===== config.mk =====
export PLATFORM = asap7
export DESIGN_NAME = ip_stats_reader
export DESIGN_NICKNAME = d
export VERILOG_FILES = /design/src/rtl/ip_stats_reader.sv
export SDC_FILE = /design/constraint.sdc
export NUM_CORES = 1
export LEC_CHECK = 0
export BUFFER_PORTS_ARGS = -buffer_cell BUFx2_ASAP7_75t_R
export CORE_MARGIN = 2
export CORE_UTILIZATION = 44
export CORNER = TC
export DETAILED_ROUTE_END_ITERATION = 8
export PLACE_DENSITY_LB_ADDON = 0.08
export SYNTH_ARGS = -nofsm -noshare
export SYNTH_HDL_FRONTEND = slang
export SYNTH_SLANG_ARGS = --single-unit

===== constraint.sdc =====
# times in ps, capacitances in fF
create_clock -name clock -period 325 [get_ports clock]
set_clock_uncertainty 15 [all_clocks]
set_input_delay 65 -clock clock [delete_from_list [all_inputs] [get_ports clock]]
set_output_delay 65 -clock clock [all_outputs]
set_load 1 [all_outputs]

===== src/rtl/ip_stats_reader.sv =====
// ip_stats_reader
//   Read-side counterpart of the free-running stats counters. A snapshot
//   request captures all NUM_STATS counters on one edge. The captured words
//   are then streamed out one per accepted valid/ready handshake.
//
//   Optional feature macro: IP_STATS_RD_DELTA_EN
//     defined   : each word is snap[k] - prev[k] (mod 2**STATS_WIDTH), the
//                 increment since the last fully read snapshot
//     undefined : each word is the raw snap[k]; no prev registers exist
//
// Ports
//   clock      in   rising-edge clock
//   reset      in   asynchronous, active-low reset
//   snapReq    in   single-cycle snapshot request
//   statsIn    in   flattened counters, counter k at [k*STATS_WIDTH +: STATS_WIDTH]
//   rdReady    in   downstream accepts the current word
//   rdValid    out  rdData / rdIndex / rdLast are valid
//   rdData     out  snapshot word (raw value or delta)
//   rdIndex    out  counter index of rdData
//   rdLast     out  high with the word for index NUM_STATS-1
//   busy       out  a snapshot is being streamed
//   donePulse  out  one-cycle pulse after the last word is accepted
//   snapMiss   out  sticky: a snapReq arrived while busy
module ip_stats_reader #(
    parameter int unsigned NUM_STATS   = 4,
    parameter int unsigned STATS_WIDTH = 8,
    parameter int unsigned IDX_WIDTH   = 2
) (
    input  logic                             clock,
    input  logic                             reset,
    input  logic                             snapReq,
    input  logic [NUM_STATS*STATS_WIDTH-1:0] statsIn,
    input  logic                             rdReady,
    output logic                             rdValid,
    output logic [STATS_WIDTH-1:0]           rdData,
    output logic [IDX_WIDTH-1:0]             rdIndex,
    output logic                             rdLast,
    output logic                             busy,
    output logic                             donePulse,
    output logic                             snapMiss
);

    typedef enum logic {IDLE, SEND} state_t;

    localparam logic [IDX_WIDTH-1:0] LAST_IDX = IDX_WIDTH'(NUM_STATS - 1);

    state_t                 state;
    logic [STATS_WIDTH-1:0] snap [NUM_STATS];
`ifdef IP_STATS_RD_DELTA_EN
    logic [STATS_WIDTH-1:0] prev [NUM_STATS];
`endif

    logic [IDX_WIDTH-1:0]   next_idx;
    logic [STATS_WIDTH-1:0] first_word;
    logic [STATS_WIDTH-1:0] next_word;

    // rdData is registered, so the word for the following index is
    // prepared ahead of the edge that advances the index. prev[next_idx]
    // is untouched by the accept of the current index.
    always_comb begin
        next_idx = rdIndex + IDX_WIDTH'(1);
`ifdef IP_STATS_RD_DELTA_EN
        first_word = statsIn[0 +: STATS_WIDTH] - prev[0];
        next_word  = snap[next_idx] - prev[next_idx];
`else
        first_word = statsIn[0 +: STATS_WIDTH];
        next_word  = snap[next_idx];
`endif
    end

    always_ff @(posedge clock or negedge reset) begin
        if (!reset) begin
            state     <= IDLE;
            rdValid   <= 1'b0;
            rdData    <= '0;
            rdIndex   <= '0;
            rdLast    <= 1'b0;
            busy      <= 1'b0;
            donePulse <= 1'b0;
            snapMiss  <= 1'b0;
            for (int unsigned k = 0; k < NUM_STATS; k++) begin
                snap[k] <= '0;
`ifdef IP_STATS_RD_DELTA_EN
                prev[k] <= '0;
`endif
            end
        end else begin
            donePulse <= 1'b0;
            case (state)
                IDLE: begin
                    if (snapReq) begin
                        for (int unsigned k = 0; k < NUM_STATS; k++) begin
                            snap[k] <= statsIn[k*STATS_WIDTH +: STATS_WIDTH];
                        end
                        snapMiss <= 1'b0;
                        rdIndex  <= '0;
                        rdData   <= first_word;
                        rdLast   <= 1'b0;
                        rdValid  <= 1'b1;
                        busy     <= 1'b1;
                        state    <= SEND;
                    end
                end
                SEND: begin
                    if (snapReq) begin
                        snapMiss <= 1'b1;
                    end
                    if (rdReady) begin
`ifdef IP_STATS_RD_DELTA_EN
                        prev[rdIndex] <= snap[rdIndex];
`endif
                        if (rdIndex == LAST_IDX) begin
                            state     <= IDLE;
                            rdValid   <= 1'b0;
                            busy      <= 1'b0;
                            rdLast    <= 1'b0;
                            donePulse <= 1'b1;
                        end else begin
                            rdIndex <= next_idx;
                            rdData  <= next_word;
                            rdLast  <= (next_idx == LAST_IDX);
                        end
                    end
                end
                default: state <= IDLE;
            endcase
        end
    end

endmodule


### Word level (Yosys, flattened, before mapping)

Index checks and enable logic that the tools add are counted.

| cells by class | value |
|---|---|
| eq/ne operators | 7 |
| order comparisons | 1 |
| reductions and logical operators | 5 |
| add/subtract/negate cells | 1 |
| bitwise gates (word level) | 2 |
| mux-type cells | 27 |

Operators by type and width:

| operator | number |
|---|---|
| $mux W8 | 5 |
| $bmux W8 S2 | 1 |
| $pmux W8 S2 | 1 |
| $mux W1 | 12 |
| $ne A2 B2 Y1 const B | 4 |
| $pmux W1 S2 | 4 |
| $mux W2 | 3 |
| $reduce_and A2 Y1 | 3 |
| $reduce_and A3 Y1 | 2 |
| $eq A2 B2 Y1 const B | 2 |
| $pmux W2 S2 | 1 |
| $ge A3 B3 Y1 const B | 1 |
| $not A2 Y3 | 1 |
| $add A2 B1 Y2 const B | 1 |
| $ne A2 B1 Y1 const B | 1 |
| $not A1 Y1 | 1 |

| word-level totals | value |
|---|---|
| logic and storage cells | 54 |
| bits of input ports | 36 |
| register bits after elaboration | 47 |
| output and inout port bits | 15 |

### Logic depth before layout (Yosys ltp)

Gate-level depths: netlist (run 1).

| logic depth | value |
|---|---|
| word-level depth | 8 |
| depth in mapped cells | 7 |
| depth with buffers taken out | 4 |

### Worst setup path before layout (run 1)

OpenSTA, ideal clock, no wires.

| path | value |
|---|---|
| path type | reg-to-reg |
| from | reg state |
| to | reg rdData[0] |
| data required time | 282.4 ps |
| cell stages (with the launch flop) | 8 |
| setup slack | 77.2 ps |
| clock period less this slack | 247.8 ps |
| setup time | 27.6 ps |
| arrival time | 205.2 ps |
| path through | DFFASRHQNx1 BUFx6f INVx2 BUFx3 AO31x2 BUFx12f OAI21x1 OAI22x1 |

| between the ends | value |
|---|---|
| cells in the longest elaborated chain, start to end | 3 |
| elaborated cells between the ends (all ways) | 6 |
| classes of those cells | eq/ne: 3; mux: 1; bitwise: 1; reduce/logical: 1 |

RTL lines:

| item | RTL line | RTL |
|---|---|---|
| from (decl) | 47 | `state_t state;` |
| from (signal assigned) | 73 | `state <= IDLE;` |
| from (signal assigned) | 101 | `state <= SEND;` |
| from (signal assigned) | 113 | `state <= IDLE;` |
| $not A1 Y1 (no source line) | n/a |  |
| $ne A2 B2 Y1 (no source line) | n/a |  |
| $reduce_and A3 Y1 (no source line) | n/a |  |
| to (signal assigned) | 97 | `rdData <= first_word;` |
| to (signal assigned) | 120 | `rdData <= next_word;` |
| to (decl) | 35 | `output logic [STATS_WIDTH-1:0] rdData,` |

Several ways; a longest one is shown, not always the timed one.
A chain may end at the register's enable or synchronous reset.

### Worst setup path in the final report (run 1)

| path | value |
|---|---|
| from | reg rdIndex[0] |
| to | out rdIndex[0] |

RTL lines:

| item | RTL line | RTL |
|---|---|---|
| from (decl) | 36 | `output logic [IDX_WIDTH-1:0] rdIndex,` |
| from (signal assigned) | 119 | `rdIndex <= next_idx;` |

No word-level cell between the ends.

==> results of run 1 <==
## layer usage
layer | up-vias | GRT usage (%) | part of all wire, %
M1 | 764 | - | -
M2 | 1062 | 11.6 | 41
M3 | 118 | 8.43 | 43
M4 | 28 | 2.86 | 12
M5 | 0 | 1.37 | 3.4
M6 | 0 | 0 | 0
M7 | - | 0 | 0
## layout by cell type (no fill, tap or decap), drive strengths merged
cell / Yosys / layout
AND2: 9 / 9
AND3: 4 / 4
AO21: 24 / 24
AO31: 1 / 1
AO32: 2 / 2
AOI21: 3 / 3
BUF: 16 / 60
DFFASRHQN: 40 / 40
INV: 17 / 20
NAND2: 12 / 12
NOR2: 15 / 15
OA21: 14 / 14
OA211: 8 / 8
OAI21: 8 / 8
OAI22: 7 / 7
OR2: 1 / 1
OR3: 8 / 8
TIEHI: 1 / 40
## path summary, 6_finish.rpt
path | startpoint | to | slack (ps) | cells after the start
max | rdIndex[0] | rdIndex[0] | 19 | 2
min in group asynchronous | reset | busy | 22 | 1
min | statsIn[16] | snap[8] | 7 | 2
max reg2reg | rdIndex[0] | rdData[3] | 43 | 4
min reg2reg | rdData[6] | rdData[6] | 40 | 1
max in group asynchronous | reset | snap[19] | 234 | 1
## worst max-delay path, stage by stage, from the launching register on
cell	delay (ps)
DFFASRHQNx1	96
INVx3	43
BUFx2	31
## cell type report
| type | count | area share, % |
|---|---|---|
| Sequential cell | 40 | 42.5 |
| Multi-Input combinational cell | 116 | 32.5 |
| Timing Repair Buffer | 55 | 11.5 |
| Tie cell | 40 | 4.91 |
| Tap cell | 58 | 4.74 |
| Inverter | 17 | 2.25 |
| Clock buffer | 5 | 1.02 |
| Clock inverter | 3 | 0.613 |
## per-stage QoR
stage               std cells  setup WS (ps)  area [um^2]  hold WS [ps]  utilization, %
global route              334           9.06         35.6          2.04            56.6
floorplan                 229           77.2         30.7          28.8               -
finish                    334           18.6         35.6          7.30            56.6
detailed placement        326           52.6         35.0          42.4            55.6
CTS                       334           9.15         35.6          5.95            56.5
global placement          326           53.5         35.0          42.1            55.6
## logic make-up after synthesis
kind of cell / synth area share [%]
AOI/OAI and AO/OA: 24.9
and+or+nand+nor: 15.0
DFF: 52.3
buffers and inverters: 7.69
other: 0.151
## report_power, final
part / switching, mW / leakage [nW] / internal (mW)
clock: 0.0507 / 0.571 / 0.0196
combinational: 0.178 / 13.9 / 0.197
sequential: 0.0548 / 7.11 / 0.246
## timing repair
item	4_1_cts	5_1_grt
hold endpoints to repair	0	0
gates resized for setup	0	2
endpoints found under the setup margin	0	2
## sequential cells by signal, summed over array words and instances (netlist names)
name,flops
rdData,8
state,1
rdLast,1
snapMiss,1
snap,25
rdIndex,2
busy,1
donePulse,1
==> reports/qor.csv, run 1 <==
metric,value,unit
synth_top_area_share,52.3,%
cts_setup_buffers,0,
finalPower,0.747,mW
syn_area_per_cell,0.153,um^2
antennaDiodeCount,0,
worst-endpoint-required,245,ps
overflow,0,
port_buffers,50,
drive_gt1_share,35.9,%
grt_use_total,4.92,%
multi_input_area,11.6,um^2
fmax,3260,MHz
synth_seq_cells,40,
cts_tree,done,
synth_area_leaders,"DFFASRHQNx1, AO21x1, OA21x2, NOR2x1, NAND2x1",
routed_wl,586,um
finalCriticalPeriod,306,ps
routed-wl-m4,68,um
die-width,12.1,um
num_io_pins,51,
drt-pass1-iter-count,2,
cap_viol_max_count,0,
root_buffer,BUFx2,
max-slew-margin-rel,45.1,%
synthMostInstantiatedCell,DFFASRHQNx1,
cp.arrival,226,ps
dr_wl_m3,254,um
synthTopCellsByCount,"DFFASRHQNx1, AO21x1, INVx1, NOR2x1, OA21x2",
rows,29,
initialDrtViolationCount,71,
crit_type,reg2out,
path_clk_slew,39,ps
worstSetupStartpointType,flip-flop,
ir_drop,0.00500,V
coreArea,63.0,um^2
routedWlPerCell,1.75,um
clock_sinks,40,
initial_core_util,46.1,%
synth_area,29.0,um^2
ys_seq_area_share,52.3,%
yosysTopAreaCell,DFFASRHQNx1,
fin_crit_sh,94.3,%
drc,0,
drt.antenna.violating_nets,0,
path_max_fanout,19,
numCtsBuffers,5,
clk_latency,55,ps
setup_viol,0,
hold_path_class,in2reg,
fill_cells,378,
m2_length,243,um
ctsHtreeMaxLevel,2,
vias,1972,
synthFlopType,DFFASRHQNx1,
hold_viol_final,0,
grt_pass1_vias,1799,
cts_hold_buf,0,
fin_tns_setup,0,ps
tightest_slew,176,ps
end_kind,output pin,
syn2layout_area_growth,22.9,%
status,finished clean,
die_height,12.1,um
rsz0062_at_grt,no,
dieArea,147,um^2
grt_max_degree,41,
ys_warn_count,1,
p_leak,21.6,nW
regArea,15.2,um^2
grt_pass1_wl,946,um
fin_nets,311,
power_density,21000,nW/um^2
async_flop_share,100,%
finalMaxSlewViolations,0,
place_hpwl,442,um
synth_cell_types,23,
gp_congestion,0.541,
viasPerCell,5.90,
synth_cells,190,
clockBufferDepth,2,
Power figures use the tool's default switching activity.
==> run 2, diff against run 1 <==
CTS_BUF_LIST = BUFx4_ASAP7_75t_R BUFx8_ASAP7_75t_R   (was default)
REMOVE_ABC_BUFFERS = 1   (was default)
==> reports/qor.csv, run 2 (synthesized netlist as in run 1, its figures left out) <==
metric,value,unit
finalMaxSlewViolations,0,
initialDrtViolationCount,60,
die-width,12.1,um
largest-register,snap,
worst-endpoint-required,245,ps
grt_use_total,4.75,%
cp.arrival,231,ps
critPathSlowestCell,DFFASRHQNx1,
overflow,0,
routedWlPerCell,1.71,um
worstSetupStartpointType,flip-flop,
fin_nets,311,
cap_viol_max_count,0,
cts_setup_buffers,0,
clk_latency,56,ps
dieArea,147,um^2
cp_num_buf_inv,2,
drt.antenna.violating_nets,0,
viasPerCell,5.88,
clockBufferDepth,2,
grt_pass1_vias,1825,
finalPower,0.771,mW
crit_type,reg2out,
hold_viol_final,0,
routed_wl,571,um
status,finished clean,
coreArea,63.0,um^2
fmax,3220,MHz
largest_reg_flops,25,
place_hpwl,425,um
path_cells,INVx2 > BUFx2,
critPathMaxStageDelay,87,ps
syn2layout_area_growth,24.0,%
final_common_cell,BUFx2,
numCtsBuffers,5,
path_clk_slew,24,ps
drc,0,
port_buffers,50,
cts_hold_buf,0,
path_max_fanout,19,
num_io_pins,51,
max-slew-margin-rel,44.5,%
p_leak,22.1,nW
hold_path_class,in2reg,
final_cell_mix,"BUFx2, DFFASRHQNx1, TIEHIx1",
grt_max_degree,41,
power_density,21400,nW/um^2
clock_sinks,40,
end_kind,output pin,
setup_viol,0,
ctsHtreeMaxLevel,2,
antennaDiodeCount,0,
die_height,12.1,um
rsz0062_at_grt,no,
finalCriticalPeriod,311,ps
fin_crit_sh,95.6,%
drt-pass1-iter-count,2,
grt_pass1_wl,918,um
fin_tns_setup,0,ps
gp_congestion,0.539,
initial_core_util,46.1,%
drive_gt1_share,35.5,%
path_delay_family,flip-flops,
root_buffer,BUFx4,
ir_drop,0.00398,V
largestRegisters,"snap: 25 flops, rdData: 8 flops, rdIndex: 2 flops",
cts_tree,done,
cts_resized,0,
tightest_slew,178,ps
vias,1963,
rows,29,
fill_cells,377,
run 2: worst register-to-register path, stage by stage (launching register included):
cell and delay (ps):
DFFASRHQNx1 92, AND2x4 31, AO31x2 61, OA21x2 35
AO32x1 24
run 2: per-layer routing:
metal  share of wire (%)  vias up  wire length, um  global-route usage [%]
M7                     0        -                0                       0
M3                    40      111              230                    7.86
M2                    41     1058              234                    10.8
M6                     0        0                0                       0
M4                    12       30               66                    2.51
M5                   7.0        0               40                    2.41
M1                     -      764                -                       -
run 2: final timing paths:
kind                              from  slack, ps  depth (start not counted)         end
max                         rdIndex[0]         14                          2  rdIndex[0]
min                        statsIn[25]         12                          2     snap[1]
max reg2reg                      state         52                          4   rdData[3]
min reg2reg                  rdData[5]         42                          1   rdData[5]
max in group asynchronous        reset        236                          1    snap[27]
min in group asynchronous        reset         20                          1   rdData[1]
run 2: final cells by class:
type	instances	area [um^2]	area share [%]
tap	58	1.69	4.70
timing repair buffer	55	4.08	11.3
clock inverter	1	0.0729	0.203
inverter	17	0.773	2.15
sequential	40	15.2	42.2
multi-input combinational	116	11.6	32.2
tie	40	1.75	4.86
clock buffer	7	0.860	2.39
run 2: stage by stage:
| step | utilization, % | hold WS, ps | cells | instance area [um^2] | setup slack [ps] |
|---|---|---|---|---|---|
| finish | 57.1 | 11.7 | 334 | 36.0 | 14.4 |
| global route | 57.1 | 9.16 | 334 | 36.0 | 4.55 |
| CTS | 57.1 | 10.7 | 334 | 36.0 | 14.3 |
| detailed placement | 55.6 | 42.7 | 326 | 35.0 | 51.1 |
| global placement | 55.6 | 42.2 | 326 | 35.0 | 54.2 |
| floorplan | - | 28.8 | 213 | 29.3 | 21.3 |
run 2: report_power, final:
part	switching [mW]	total [mW]	internal (mW)	leakage [nW]
sequential	0.0535	0.301	0.247	7.11
clock	0.0481	0.0977	0.0496	1.15
combinational	0.176	0.373	0.196	13.8
total	0.278	0.771	0.494	22.1
